$ cat src/rtl/cp0_regfile_if.sv
// Decode/pipeline-control side bus of the CP0 register bank.
// Timer signals exist only when CP0_TIMER_EN is defined.
interface cp0_regfile_if;
`ifdef CP0_TIMER_EN
    logic        Compare_write;
    logic [31:0] Compare_write_data;
    logic [31:0] Count_read_data;
    logic [31:0] Compare_read_data;
`endif
    logic        Status_write;
    logic [31:0] Status_write_data;
    logic        Cause_write;
    logic [31:0] Cause_write_data;
    logic        EPC_write;
    logic [31:0] EPC_write_data;
    logic [31:0] Status_read_data;
    logic [31:0] Cause_read_data;
    logic [31:0] EPC_read_data;
    logic [5:0]  Interrupt_in;
    logic [31:0] PC_interrupted;
    logic        Interrupt_request;
    logic        Interrupt_ack;
    logic [31:0] PC_interrupt;

    modport master (
`ifdef CP0_TIMER_EN
        output Compare_write, Compare_write_data,
        input  Count_read_data, Compare_read_data,
`endif
        output Status_write, Status_write_data,
        output Cause_write, Cause_write_data,
        output EPC_write, EPC_write_data,
        input  Status_read_data, Cause_read_data, EPC_read_data,
        output Interrupt_in, PC_interrupted, Interrupt_ack,
        input  Interrupt_request, PC_interrupt
    );

    modport slave (
`ifdef CP0_TIMER_EN
        input  Compare_write, Compare_write_data,
        output Count_read_data, Compare_read_data,
`endif
        input  Status_write, Status_write_data,
        input  Cause_write, Cause_write_data,
        input  EPC_write, EPC_write_data,
        output Status_read_data, Cause_read_data, EPC_read_data,
        input  Interrupt_in, PC_interrupted, Interrupt_ack,
        output Interrupt_request, PC_interrupt
    );
endinterface

$ cat src/rtl/cp0_regfile.sv
// CP0 Status/Cause/EPC bank with synchronized external interrupts and a request/ack handshake.
// Optional Count/Compare timer on IP[15] is built when CP0_TIMER_EN is defined.
module cp0_regfile #(
    parameter logic [31:0] HANDLER_ADDR = 32'h0000F000,
    parameter int          SYNC_STAGES  = 2,
    parameter logic [31:0] STATUS_RESET = 32'h0000FF01
) (
    input logic          clock,
    input logic          reset,
    cp0_regfile_if.slave bus
);
    typedef enum logic [1:0] {IDLE, REQUEST, SERVICE} state_e;

    localparam int SYNC_N = (SYNC_STAGES < 2) ? 2 : SYNC_STAGES;

    logic [31:0] status_q, status_d;
    logic [31:0] cause_q, cause_d;
    logic [31:0] epc_q, epc_d;
    logic [SYNC_N-1:0][5:0] sync_q, sync_d;
    logic [5:0]  line_prev_q, line_prev_d;
    state_e      state_q, state_d;

    logic [5:0]  edges;
    logic [5:0]  hw_set;
    logic [5:0]  ip_hw_keep;
    logic        any_write;
    logic        compare_clr;
    logic        pend;
    logic        take_irq;
    logic        request;

    // Sync chain shifts toward the top index; edge detection uses one extra flop.
    always_comb begin
        sync_d      = {sync_q[SYNC_N-2:0], bus.Interrupt_in};
        line_prev_d = sync_q[SYNC_N-1];
    end

    assign edges = sync_q[SYNC_N-1] & ~line_prev_q;

`ifdef CP0_TIMER_EN
    logic [31:0] count_q, count_d;
    logic [31:0] compare_q, compare_d;
    logic        timer_hit;

    always_comb begin
        count_d   = count_q + 32'd1;
        compare_d = bus.Compare_write ? bus.Compare_write_data : compare_q;
    end

    assign timer_hit   = (count_q == compare_q) && (compare_q != 32'd0);
    assign hw_set      = edges | {timer_hit, 5'd0};
    assign compare_clr = bus.Compare_write;
    assign any_write   = bus.Status_write | bus.Cause_write | bus.EPC_write | bus.Compare_write;

    assign bus.Count_read_data   = count_q;
    assign bus.Compare_read_data = compare_q;

    always_ff @(posedge clock or negedge reset) begin
        if (!reset) begin
            count_q   <= 32'd0;
            compare_q <= 32'd0;
        end else begin
            count_q   <= count_d;
            compare_q <= compare_d;
        end
    end
`else
    assign hw_set      = edges;
    assign compare_clr = 1'b0;
    assign any_write   = bus.Status_write | bus.Cause_write | bus.EPC_write;
`endif

    assign pend = status_q[0] & (|(cause_q[15:8] & status_q[15:8]));

    always_comb begin
        state_d  = state_q;
        take_irq = 1'b0;
        request  = 1'b0;
        case (state_q)
            IDLE: begin
                if (pend) state_d = REQUEST;
            end
            REQUEST: begin
                request = 1'b1;
                // A decode write in the ack cycle is a synchronous exception and wins.
                if (bus.Interrupt_ack) begin
                    if (any_write) begin
                        state_d = IDLE;
                    end else begin
                        take_irq = 1'b1;
                        state_d  = SERVICE;
                    end
                end else if (!pend) begin
                    state_d = IDLE;
                end
            end
            SERVICE: begin
                if (status_q[0]) state_d = IDLE;
            end
            default: state_d = IDLE;
        endcase
    end

    always_comb begin
        status_d   = status_q;
        cause_d    = cause_q;
        epc_d      = epc_q;
        ip_hw_keep = cause_q[15:10] & ~{compare_clr, 5'd0};
        if (bus.Status_write) status_d = bus.Status_write_data;
        if (bus.EPC_write)    epc_d    = bus.EPC_write_data;
        if (bus.Cause_write) begin
            cause_d    = bus.Cause_write_data;
            ip_hw_keep = ip_hw_keep & bus.Cause_write_data[15:10];
        end
        if (take_irq) begin
            epc_d       = bus.PC_interrupted;
            cause_d[6:2] = 5'd0;
            status_d[0] = 1'b0;
        end
        // Software can only clear hardware pending bits; a new edge always sets.
        cause_d[15:10] = ip_hw_keep | hw_set;
    end

    always_ff @(posedge clock or negedge reset) begin
        if (!reset) begin
            status_q    <= STATUS_RESET;
            cause_q     <= 32'd0;
            epc_q       <= 32'd0;
            sync_q      <= '0;
            line_prev_q <= 6'd0;
            state_q     <= IDLE;
        end else begin
            status_q    <= status_d;
            cause_q     <= cause_d;
            epc_q       <= epc_d;
            sync_q      <= sync_d;
            line_prev_q <= line_prev_d;
            state_q     <= state_d;
        end
    end

    assign bus.Status_read_data  = status_q;
    assign bus.Cause_read_data   = cause_q;
    assign bus.EPC_read_data     = epc_q;
    assign bus.Interrupt_request = request;
    assign bus.PC_interrupt      = request ? HANDLER_ADDR : 32'hFFFFFFFF;
endmodule

$ cat src/flat_wrapper.sv
// flat-port wrapper written by rule: the top's interface ports become plain ports
module cp0_regfile_flat 
#(
    parameter logic [31:0] HANDLER_ADDR = 32'h0000F000,
    parameter int          SYNC_STAGES  = 2,
    parameter logic [31:0] STATUS_RESET = 32'h0000FF01
)
  (clock, reset, bus_Status_write, bus_Status_write_data, bus_Cause_write, bus_Cause_write_data, bus_EPC_write, bus_EPC_write_data, bus_Status_read_data, bus_Cause_read_data, bus_EPC_read_data, bus_Interrupt_in, bus_PC_interrupted, bus_Interrupt_ack, bus_Interrupt_request, bus_PC_interrupt);
  cp0_regfile_if bus_i ();
  input logic clock;
  input logic reset;
  input wire logic [$bits(bus_i.Status_write)-1:0] bus_Status_write;
  input wire logic [$bits(bus_i.Status_write_data)-1:0] bus_Status_write_data;
  input wire logic [$bits(bus_i.Cause_write)-1:0] bus_Cause_write;
  input wire logic [$bits(bus_i.Cause_write_data)-1:0] bus_Cause_write_data;
  input wire logic [$bits(bus_i.EPC_write)-1:0] bus_EPC_write;
  input wire logic [$bits(bus_i.EPC_write_data)-1:0] bus_EPC_write_data;
  output wire logic [$bits(bus_i.Status_read_data)-1:0] bus_Status_read_data;
  output wire logic [$bits(bus_i.Cause_read_data)-1:0] bus_Cause_read_data;
  output wire logic [$bits(bus_i.EPC_read_data)-1:0] bus_EPC_read_data;
  input wire logic [$bits(bus_i.Interrupt_in)-1:0] bus_Interrupt_in;
  input wire logic [$bits(bus_i.PC_interrupted)-1:0] bus_PC_interrupted;
  input wire logic [$bits(bus_i.Interrupt_ack)-1:0] bus_Interrupt_ack;
  output wire logic [$bits(bus_i.Interrupt_request)-1:0] bus_Interrupt_request;
  output wire logic [$bits(bus_i.PC_interrupt)-1:0] bus_PC_interrupt;
  assign bus_i.Status_write = bus_Status_write;
  assign bus_i.Status_write_data = bus_Status_write_data;
  assign bus_i.Cause_write = bus_Cause_write;
  assign bus_i.Cause_write_data = bus_Cause_write_data;
  assign bus_i.EPC_write = bus_EPC_write;
  assign bus_i.EPC_write_data = bus_EPC_write_data;
  assign bus_Status_read_data = bus_i.Status_read_data;
  assign bus_Cause_read_data = bus_i.Cause_read_data;
  assign bus_EPC_read_data = bus_i.EPC_read_data;
  assign bus_i.Interrupt_in = bus_Interrupt_in;
  assign bus_i.PC_interrupted = bus_PC_interrupted;
  assign bus_i.Interrupt_ack = bus_Interrupt_ack;
  assign bus_Interrupt_request = bus_i.Interrupt_request;
  assign bus_PC_interrupt = bus_i.PC_interrupt;
  cp0_regfile #(.HANDLER_ADDR(HANDLER_ADDR), .SYNC_STAGES(SYNC_STAGES), .STATUS_RESET(STATUS_RESET)) u_core (.clock(clock), .reset(reset), .bus(bus_i));
endmodule
$ cat config.mk
export PLATFORM = asap7
export DESIGN_NAME = cp0_regfile_flat
export DESIGN_NICKNAME = d
export VERILOG_FILES = /design/src/rtl/cp0_regfile_if.sv /design/src/rtl/cp0_regfile.sv /design/src/flat_wrapper.sv
export SDC_FILE = /design/constraint.sdc
export NUM_CORES = 1
export LEC_CHECK = 0
export ABC_AREA = 1
export BUFFER_PORTS_ARGS = -buffer_cell BUFx2_ASAP7_75t_R
export CAP_MARGIN = 15
export CORE_MARGIN = 0.5
export CORE_UTILIZATION = 40
export CORNER = WC
export DETAILED_ROUTE_END_ITERATION = 16
export PLACE_DENSITY = 0.69
export SYNTH_ARGS = -nofsm -noshare
export SYNTH_HDL_FRONTEND = slang
export SYNTH_SLANG_ARGS = --single-unit
$ cat constraint.sdc
# times in ps, capacitances in fF
create_clock -name clock -period 477 [get_ports clock]
set_input_delay 95.4 -clock clock [delete_from_list [all_inputs] [get_ports clock]]
set_output_delay 95.4 -clock clock [all_outputs]
set_load 2 [all_outputs]
==> results by group, run 1 <==
Run status
  • Status: finished clean

Logic synthesis
  • Mapped Cells: 560
  • Synthesis-stage register bit count: 116
  • Seq/Total Area, Yosys: 0.544
  • Netlist cell types: 20
  • Avg Cell Area, Syn: between 0.1 and 0.15 um2
  • Synthesis Warnings: 1
  • Cell area after synthesis: a little over 80 um2

Global routing
  • Largest net degree at the start of global routing: 65
  • Remaining global-route overflow: 0
  • GRT Total Usage: 0.0895
  • Vias in the first global route: between 5000 and 6000
  • First-pass GRT wire length: around 2.6 mm

Cells and area
  • Finished Layout Cells: between 1000 and 1500
  • Final #Nets: roughly 1100
  • Diode count: 0
  • P&R area growth vs syn: 44.5%
  • Final Util: 0.588
  • Final instance area: between 100 and 150 um2
  • Share of layout cells above drive strength 1: 0.459

Critical path
  • Crit end category: output port
  • Critical path class: reg2out
  • Crit path DAT: around 360 ps
  • CP Max Fanout: 14
  • Startpoint Class: flip-flop
  • Req. time, crit path: roughly 380 ps

Timing
  • Slew Limit Fails: 0
  • Fin. Hold Viols: 0
  • Tmin final: between 400 and 500 ps
  • Hold slack final: 6.76 ps
  • Fin crit share: 0.960
  • Final setup violation count: 0
  • Slew headroom: 0.196
  • Fmax: approximately 2200 MHz
  • Post-Route Skew: 7.03 ps
  • Transition time of the tightest slew-check pin: 257 ps

CTS
  • Clock Sinks: 116
  • Clk slew on worst S/H paths: between 20 and 25 ps
  • Later-pin clock latency in the skew report: about 120 ps
  • CTS tree: built
  • Max clock buf depth: 2
  • CTS Buf Count: 17
  • Root buf cell: BUFx4
  • H-tree levels: 4

Floorplanning
  • Die Height: around 15 um
  • Die Width: about 15 um
  • Die ar.: 231 um2
  • Core area: roughly 200 um2
  • Num ports: ~270
  • Row count: 52
  • Initial Util: 0.407

Pwr
  • Static Leak: between 1000 and 1500 nW
  • Total power: ~670 uW
  • VDD IR max: between 2 and 2.5 mV
  • Pwr/cell area: roughly 5700 nW/um2

Place
  • GP Congestion: around 0.55
  • Post-placement cell count: between 1000 and 1500
  • Detailed Place HPWL: between 1 and 1.5 mm
  • # port buffers: between 200 and 300
  • DP Area: 105 um2

Route
  • Via-to-Cell Ratio: around 5.5
  • Drt total wl: ~1.7 mm
  • Detailed-route via count: roughly 6200
  • 1st-pass router iterations: 4
  • DRC: 0
  • Final ANT Viol Nets: 0
  • Wire length per cell: about 1.5 um
  • Starting DRT DRC Count: between 100 and 150

Run
  • Max Cap Violations: 0

Hold path
  • Worst Hold Class: in2reg
Yosys cell counts:
library cell | count | share of area
BUFx6f | 3 | 0.0054
BUFx3 | 3 | 0.0032
AND3x1 | 1 | 0.0011
NAND2x1 | 44 | 0.048
NOR2x1 | 57 | 0.062
AOI21x1 | 33 | 0.048
OAI21x1 | 5 | 0.0072
INVx1 | 112 | 0.061
TIEHIx1 | 1 | 0.00054
OAI22x1 | 4 | 0.0072
NAND3x1 | 1 | 0.0020
OA21x2 | 7 | 0.0088
NOR2x2 | 1 | 0.0018
AND3x2 | 1 | 0.0013
NAND2x2 | 30 | 0.054
AO21x1 | 60 | 0.065
AND2x6 | 1 | 0.0022
DFFASRHQNx1 | 116 | 0.54
AND2x2 | 34 | 0.037
BUFx2 | 46 | 0.042
report_power, final:
group	internal [mW]	leakage (nW)	total (mW)	switching, mW
Combinational	0.0944	698	0.204	0.109
Clock	0.151	100	0.248	0.0972
Sequential	0.205	278	0.219	0.0136
Total	0.451	1080	0.671	0.220
per-layer routing:
metal | wire length, um | track usage
M5 | 102 | 0.0384
M7 | 0 | 0
M4 | 241 | 0.0495
M3 | 724 | 0.150
M6 | 0 | 0
M2 | 627 | 0.212
through the flow:
stage | setup WS (ps) | TNS [ps]
floorplan | 35.9 | 0
global placement | 94.2 | 0
detailed placement | 91.2 | 0
CTS | 5.96 | 0
global route | -0.0787 | -0.0787
finish | 19.1 | 0
kinds of logic (layout without fill, tap and decap cells):
family                 Yosys count  in the layout  share of synthesized area
flip-flops                     116            116                      0.544
buffers and inverters          164            504                      0.111
other                            1            120                   0.000541
AND/OR/NAND/NOR                170            170                      0.209
AO/OA/AOI/OAI                  109            109                      0.136
layout make-up:
type	instances	area [um2]
multi-input combinational	279	27.8
tie	120	5.25
fill	1082	81.9
sequential	116	44.0
clock inverter	9	0.831
inverter	112	4.93
clock buffer	22	4.23
tap	104	3.03
timing repair buffer	361	26.7
registers in the layout, summed over array words and instances, names as in the netlist:
signal                       count
u_core.sync_d                    6
u_core.line_prev_q               6
u_core.state_q                   2
u_core.line_prev_d               6
u_core.bus.Cause_read_data      32
u_core.bus.Status_read_data     32
u_core.bus.EPC_read_data        32
critical path, stage by stage, from the launching register on:
cell and delay, ps:
DFFASRHQNx1 98, INVx2 27, NOR2x2 22, INVx2 21, BUFx6f 35, BUFx2 37
timing repair:
item,4_1_cts,5_1_grt
resized for setup,4,4
pin swaps,0,0
setup endpoints to repair,28,28
hold buffers,39,47
gates cloned,0,1
endpoints found under the hold margin,33,50
setup buffers,2,0
cell usage in the layout (no fill, tap or decap):
cell / synthesis / routed
BUFx2: 46 / 353
TIEHIx1: 1 / 120
DFFASRHQNx1: 116 / 116
INVx1: 112 / 110
AO21x1: 60 / 60
NOR2x1: 57 / 57
NAND2x1: 44 / 44
AND2x2: 34 / 34
AOI21x1: 33 / 33
NAND2x2: 30 / 30
BUFx10: 0 / 19
OA21x2: 7 / 7
OAI21x1: 5 / 5
OAI22x1: 4 / 4
INVx3: 0 / 3
BUFx6f: 3 / 3
BUFx3: 3 / 3
BUFx5: 0 / 3
INVx2: 0 / 2
INVx6: 0 / 2
INVx5: 0 / 2
INVx4: 0 / 2
NOR2x2: 1 / 1
AND3x2: 1 / 1
AND2x6: 1 / 1
NAND3x1: 1 / 1
AND3x1: 1 / 1
BUFx4: 0 / 1
BUFx8: 0 / 1
path summary, 6_finish.rpt:
kind | start | endpoint | slack [ps] | cells past startpoint
setup / recovery | u_core.state_q[1]$_DFFE_PN0P_ | bus_PC_interrupt[20] | 19 | 5
hold / removal | bus_PC_interrupted[8] | u_core.bus.EPC_read_data[8]$_DFFE_PN0P_ | 7 | 3
setup reg to reg | u_core.state_q[1]$_DFFE_PN0P_ | u_core.bus.EPC_read_data[15]$_DFFE_PN0P_ | 78 | 7
hold reg to reg | u_core.sync_d[9]$_DFF_PN0_ | u_core.line_prev_d[3]$_DFF_PN0_ | 61 | 1
max in group asynchronous | reset | u_core.bus.Cause_read_data[30]$_DFFE_PN0P_ | 275 | 3
min in group asynchronous | reset | u_core.sync_d[10]$_DFF_PN0_ | 13 | 2
No activity file was read; power rests on OpenSTA's default activity.
==> run 2: changes to the inputs <==
--- a/config.mk
+++ b/config.mk
@@ -12,7 +12,7 @@
 export CORE_UTILIZATION = 40
 export CORNER = WC
 export DETAILED_ROUTE_END_ITERATION = 16
-export PLACE_DENSITY = 0.69
+export PLACE_DENSITY = 0.73
 export SYNTH_ARGS = -nofsm -noshare
 export SYNTH_HDL_FRONTEND = slang
 export SYNTH_SLANG_ARGS = --single-unit
==> run 2 against run 1 <==
Clock power up 3%. Hold slack better by 0.064 ps. Register-to-register slack worse by 6 ps. Combinational power about the same. Flip-flop and latch count unchanged. Total power up 0.97%. Sequential share of layout area down 0.30 points. Cell area up 0.80%. Sequential power about the same. Utilization up 0.47 points. Non-clock buffer count up 9. Critical endpoint unchanged. Routed wire length down 2.1%.
==> results by group, run 2 (same netlist as run 1, synthesis figures left out) <==
Cells and area
  • Share of layout cells above drive strength 1: 0.465
  • Most frequent cells in the layout: BUFx2, TIEHIx1, DFFASRHQNx1, INVx1, AO21x1
  • Most common cell after layout, fill and taps aside: BUFx2
  • Diode count: 0
  • Finished Layout Cells: 1133
  • Final #Nets: 1156
  • Fillers: 1052
  • P&R area growth vs syn: 45.7%
  • Final instance area: approximately 120 um2

Timing
  • Fin. Hold Viols: 0
  • Post-Route Skew: about 8 ps
  • Final TNS setup: 0 ps
  • Fin crit share: 0.958
  • Fmax: around 2200 MHz
  • Hold slack final: between 6 and 7 ps
  • Slew headroom: 0.322
  • Final setup margin: about 20 ps
  • Slew Limit Fails: 0
  • Tmin final: 457 ps
  • Final setup violation count: 0
  • RSZ-0062 raised after global routing: no
  • Transition time of the tightest slew-check pin: between 200 and 250 ps

Global routing
  • Largest net degree at the start of global routing: 67
  • First-pass GRT wire length: ~2.6 mm
  • Vias in the first global route: between 5000 and 6000
  • Remaining global-route overflow: 0
  • GRT Total Usage: 0.0868

Critical path
  • Crit end category: output port
  • CP endpoint: bus_PC_interrupt[20]
  • Max incr delay on CP: about 98 ps
  • Crit path DAT: 362 ps
  • Buf/Inv on CP: 4
  • Reg-to-Reg End: u_core.bus.EPC_read_data[26]$_DFFE_PN0P_
  • Worst R2R Start: u_core.state_q[1]$_DFFE_PN0P_
  • CP Max Fanout: 14
  • R2r setup slk: between 70 and 80 ps
  • CP Depth: 5
  • Crit-path leading delay family: buffers and inverters
  • Crit path top cell by count: INVx2
  • Startpoint Class: flip-flop
  • R2r worst-path depth: 7
  • CP Cell Sequence: INVx2, NOR2x2, INVx2, BUFx6f, BUFx2
  • Worst Setup SP: u_core.state_q[1]$_DFFE_PN0P_
  • Req. time, crit path: ~380 ps
  • Critical path class: reg2out
  • Slowest CP cell: DFFASRHQNx1

CTS
  • Clk slew on worst S/H paths: ~21 ps
  • Max clock buf depth: 2
  • Clock Sinks: roughly 120
  • CTS Buf Count: 17
  • H-tree levels: 4
  • CTS tree: built
  • Root buf cell: BUFx4
  • Later-pin clock latency in the skew report: between 100 and 150 ps

Route
  • DR WL M4: 218 um
  • M3 wire len: between 700 and 800 um
  • Wire length per cell: between 1 and 1.5 um
  • Final ANT Viol Nets: 0
  • DRC: 0
  • Detailed-route via count: slightly above 6000
  • Uppermost layer routed: M5
  • Drt total wl: around 1.7 mm
  • Starting DRT DRC Count: 73
  • M2 wire length: 579 um
  • 1st-pass router iterations: 3
  • Via-to-Cell Ratio: about 5.4

Floorplanning
  • Core area: between 150 and 200 um2
  • Num ports: around 270
  • Die Width: between 15 and 20 um
  • Die Height: between 15 and 20 um
  • Initial Util: 0.407
  • Row count: 52
  • Die ar.: 231 um2

Place
  • Place WS: between 80 and 90 ps
  • Post-placement cell count: approximately 1000
  • # port buffers: ~260
  • Detailed Place HPWL: between 1 and 1.5 mm
  • GP Congestion: 0.550
  • DP Area: 105 um2

Pwr
  • VDD IR max: between 2 and 3 mV
  • Pwr/cell area: 5760 nW/um2
  • Static Leak: approximately 1100 nW

Hold path
  • Worst Hold Class: in2reg

Run
  • Max Cap Violations: 0

Run status
  • Status: finished clean
[run 2: cell count changes in the layout (fill, tap and decap cells not counted), sizes merged]
| cell | before | now |
|---|---|---|
| BUF | 383 | 391 |
| INV | 121 | 123 |
[run 2: worst min-delay path by stage]
stage                               startpoint                                          to  slack [ps]  cells after the start
floorplan                                reset  u_core.bus.Status_read_data[0]$_DFFE_PN1P_          53                      0
global placement    u_core.sync_d[6]$_DFF_PN0_             u_core.line_prev_d[0]$_DFF_PN0_          67                      1
detailed placement  u_core.sync_d[7]$_DFF_PN0_             u_core.line_prev_d[1]$_DFF_PN0_          68                      1
CTS                   bus_Status_write_data[6]  u_core.bus.Status_read_data[6]$_DFFE_PN0P_         0.2                      2
global route            bus_PC_interrupted[30]    u_core.bus.EPC_read_data[30]$_DFFE_PN0P_        0.05                      3
finish                   bus_PC_interrupted[0]     u_core.bus.EPC_read_data[0]$_DFFE_PN0P_           7                      3
[run 2: metrics by stage]
| stage | power, mW | util |
|---|---|---|
| after floorplan | 0.356 | - |
| after global placement | 0.407 | 0.529 |
| after detailed placement | 0.409 | 0.529 |
| after CTS | 0.674 | 0.576 |
| after global routing | 0.704 | 0.593 |
| final | 0.678 | 0.593 |
[run 2: repair_timing]
| item | in CTS | in global routing |
|---|---|---|
| setup buffers | 1 | 2 |
| cloned | 0 | 1 |
| hold endpoints to repair | 46 | 43 |
| gates resized for setup | 4 | 4 |
| endpoints found under the setup margin | 28 | 28 |
| hold buffers | 52 | 42 |
[run 2: metal layers]
metal,vias to the layer above,GRT usage
M3,433,0.159
M7,-,0
M4,156,0.0452
M6,0,0
M1,2434,-
M2,3131,0.189
M5,0,0.0387
[run 2: final cells by class]
type	count	area (um2)	share of cell area
Clock buffer	21	4.18	0.0355
Clock inverter	11	1.09	0.00929
Inverter	112	4.93	0.0419
Multi-Input combinational cell	279	27.8	0.236
Sequential cell	116	44.0	0.374
Tap cell	104	3.03	0.0258
Tie cell	120	5.25	0.0446
Timing Repair Buffer	370	27.4	0.233
[run 2: power by group]
group          switching, mW  internal, mW
combinational          0.108        0.0952
sequential            0.0134         0.205
clock                  0.101         0.154
[run 2: tightest hold or removal path: stages]
cell and delay, ps:
BUFx2 24, AOI21x1 19, NAND2x2 11
==> run 3: changes to the inputs <==
==> constraint.sdc (replaced) <==
# times in ps, capacitances in fF
create_clock -name clock -period 590 [get_ports clock]
set_input_delay 118 -clock clock [delete_from_list [all_inputs] [get_ports clock]]
set_output_delay 118 -clock clock [all_outputs]
set_load 2 [all_outputs]
==> run 3 against run 2 <==
Die area is the same. Register-to-register slack gained 100 ps. Critical endpoint is now bus_PC_interrupt[23]. Count of clock-buffer cells in the layout shrank 3. Global-route usage shrank 0.091 points.
==> results by group, run 3 (same netlist as run 1, synthesis figures left out) <==
Place
  • Post-placement cell count: 1002
  • GP Congestion: roughly 0.54
  • Detailed Place HPWL: 1.20 mm
  • # port buffers: roughly 260

Timing
  • Fin crit share: 0.913
  • Final setup violation count: 0
  • Fmax: ~1900 MHz
  • Transition time of the tightest slew-check pin: around 250 ps
  • Slew headroom: 0.224
  • Final TNS setup: 0 ps
  • Tmin final: 539 ps
  • Fin. Hold Viols: 0
  • Post-Route Skew: approximately 7.6 ps
  • Slew Limit Fails: 0
  • RSZ-0062 raised after global routing: no

Route
  • DR WL M4: approximately 210 um
  • Drt total wl: around 1.6 mm
  • Final ANT Viol Nets: 0
  • 1st-pass router iterations: 3
  • M3 wire len: between 600 and 700 um
  • Via-to-Cell Ratio: 5.52
  • M2 wire length: approximately 580 um
  • Detailed-route via count: roughly 5700
  • Wire length per cell: about 1.5 um
  • Starting DRT DRC Count: between 100 and 150
  • DRC: 0

Pwr
  • Share of power burned in registers: 0.341
  • Pwr/cell area: around 4700 nW/um2
  • Sw Share: 0.341
  • Clock power share: 0.369
  • Comb pwr share: 0.290
  • VDD IR max: 1.62 mV
  • Static Leak: 985 nW
  • P_sw: 177 uW
  • Internal: 342 uW

Run
  • Max Cap Violations: 0

Cells and area
  • P&R area growth vs syn: 36.6%
  • Diode count: 0
  • Final #Nets: between 1000 and 1500
  • Most common cell after layout, fill and taps aside: BUFx2
  • Share of layout cells above drive strength 1: 0.409
  • Most frequent cells in the layout: BUFx2, TIEHIx1, DFFASRHQNx1, INVx1, AO21x1
  • Finished Layout Cells: 1040

Floorplanning
  • Num ports: 269
  • Die Height: 15.2 um
  • Die ar.: ~230 um2
  • Initial Util: 0.407
  • Die Width: between 15 and 20 um
  • Row count: between 50 and 60
  • Core area: around 200 um2

CTS
  • CTS Buf Count: 17
  • Clk slew on worst S/H paths: about 23 ps
  • Later-pin clock latency in the skew report: between 100 and 150 ps
  • Postcts setup bufs: 0
  • CTS tree: built
  • H-tree levels: 4
  • Clock Sinks: ~120
  • Root buf cell: BUFx4
  • Max clock buf depth: 2

Critical path
  • R2r setup slk: approximately 180 ps
  • Critical path class: reg2out
  • Startpoint Class: flip-flop
  • Slowest CP cell: DFFASRHQNx1
  • Worst Setup SP: u_core.state_q[1]$_DFFE_PN0P_
  • CP Max Fanout: 28
  • Crit path DAT: roughly 420 ps
  • Worst R2R Start: u_core.state_q[1]$_DFFE_PN0P_
  • Crit path top cell by count: INVx1
  • Crit end category: output port
  • Req. time, crit path: roughly 470 ps
  • CP Cell Sequence: INVx1, NOR2x2, INVx1, BUFx3, BUFx2
  • Max incr delay on CP: approximately 90 ps

Global routing
  • Remaining global-route overflow: 0
  • GRT Total Usage: 0.0859
  • First-pass GRT wire length: ~2.5 mm
  • Largest net degree at the start of global routing: slightly below 80
  • Vias in the first global route: around 5500

Hold path
  • Critical hold path startpoint: bus_Cause_write_data[17]
  • Worst Hold Class: in2reg

Run status
  • Status: finished clean
[run 3: cell count changes in the layout (fill, tap and decap cells not counted), sizes merged]
cell / delta
BUF: -96
INV: +2
CKINVDC: +1
[run 3: timing repair]
item                                   in CTS  in global routing
setup endpoints to repair                   0                  7
hold buffers                                6                  0
resized for setup                           0                  1
endpoints found under the hold margin       6                  0
[run 3: layer usage]
metal,up-vias,part of all wire,track usage
M7,-,0,0
M6,0,0,0
M5,0,0.080,0.0459
M4,153,0.14,0.0385
M3,438,0.42,0.143
M2,2904,0.37,0.204
M1,2248,-,-
[run 3: path summary, 6_finish.rpt]
check | endpoint | cells past startpoint
max in group asynchronous | u_core.bus.EPC_read_data[7]$_DFFE_PN0P_ | 2
worst min register to register | u_core.line_prev_d[5]$_DFF_PN0_ | 1
worst max-delay path | bus_PC_interrupt[23] | 5
worst max register to register | u_core.bus.EPC_read_data[28]$_DFFE_PN0P_ | 6
worst min-delay path | u_core.bus.Cause_read_data[17]$_DFFE_PN0P_ | 2
min in group asynchronous | u_core.bus.Cause_read_data[25]$_DFFE_PN0P_ | 1
[run 3: worst max-delay path: cells and delay by family (launching register included)]
kind | cells | cell delay (ps)
buf+inv | 4 | 165
flops | 1 | 92
simple gates | 1 | 38
[run 3: through the flow]
step	hold WS [ps]	cell area [um2]	worst slack [ps]	utilization	power (mW)
5_1_grt	15.1	110	25.3	0.556	0.539
3_3_place_gp	67.5	105	152	0.528	0.330
6_report	23.1	110	51.5	0.556	0.520
4_1_cts	19.5	110	21.2	0.556	0.524
3_5_place_dp	67.9	105	143	0.528	0.331
2_1_floorplan	67.2	86.0	126	-	0.288
[run 3: power groups by stage]
| stage | Combinational, mW | Sequential [mW] | Clock (mW) |
|---|---|---|---|
| 2_1_floorplan | 0.109 | 0.179 | 0 |
| 3_3_place_gp | 0.150 | 0.180 | 0 |
| 3_5_place_dp | 0.151 | 0.180 | 0 |
| 4_1_cts | 0.152 | 0.178 | 0.195 |
| 5_1_grt | 0.159 | 0.179 | 0.202 |
| 6_report | 0.150 | 0.177 | 0.192 |
[run 3: final cells by class]
cell class | count | area (um2)
Fill cell | 1100 | 88.3
Sequential cell | 116 | 44.0
Multi-Input combinational cell | 279 | 27.8
Timing Repair Buffer | 277 | 20.4
Tie cell | 120 | 5.25
Inverter | 112 | 4.90
Clock buffer | 18 | 3.57
Tap cell | 104 | 3.03
Clock inverter | 14 | 1.46
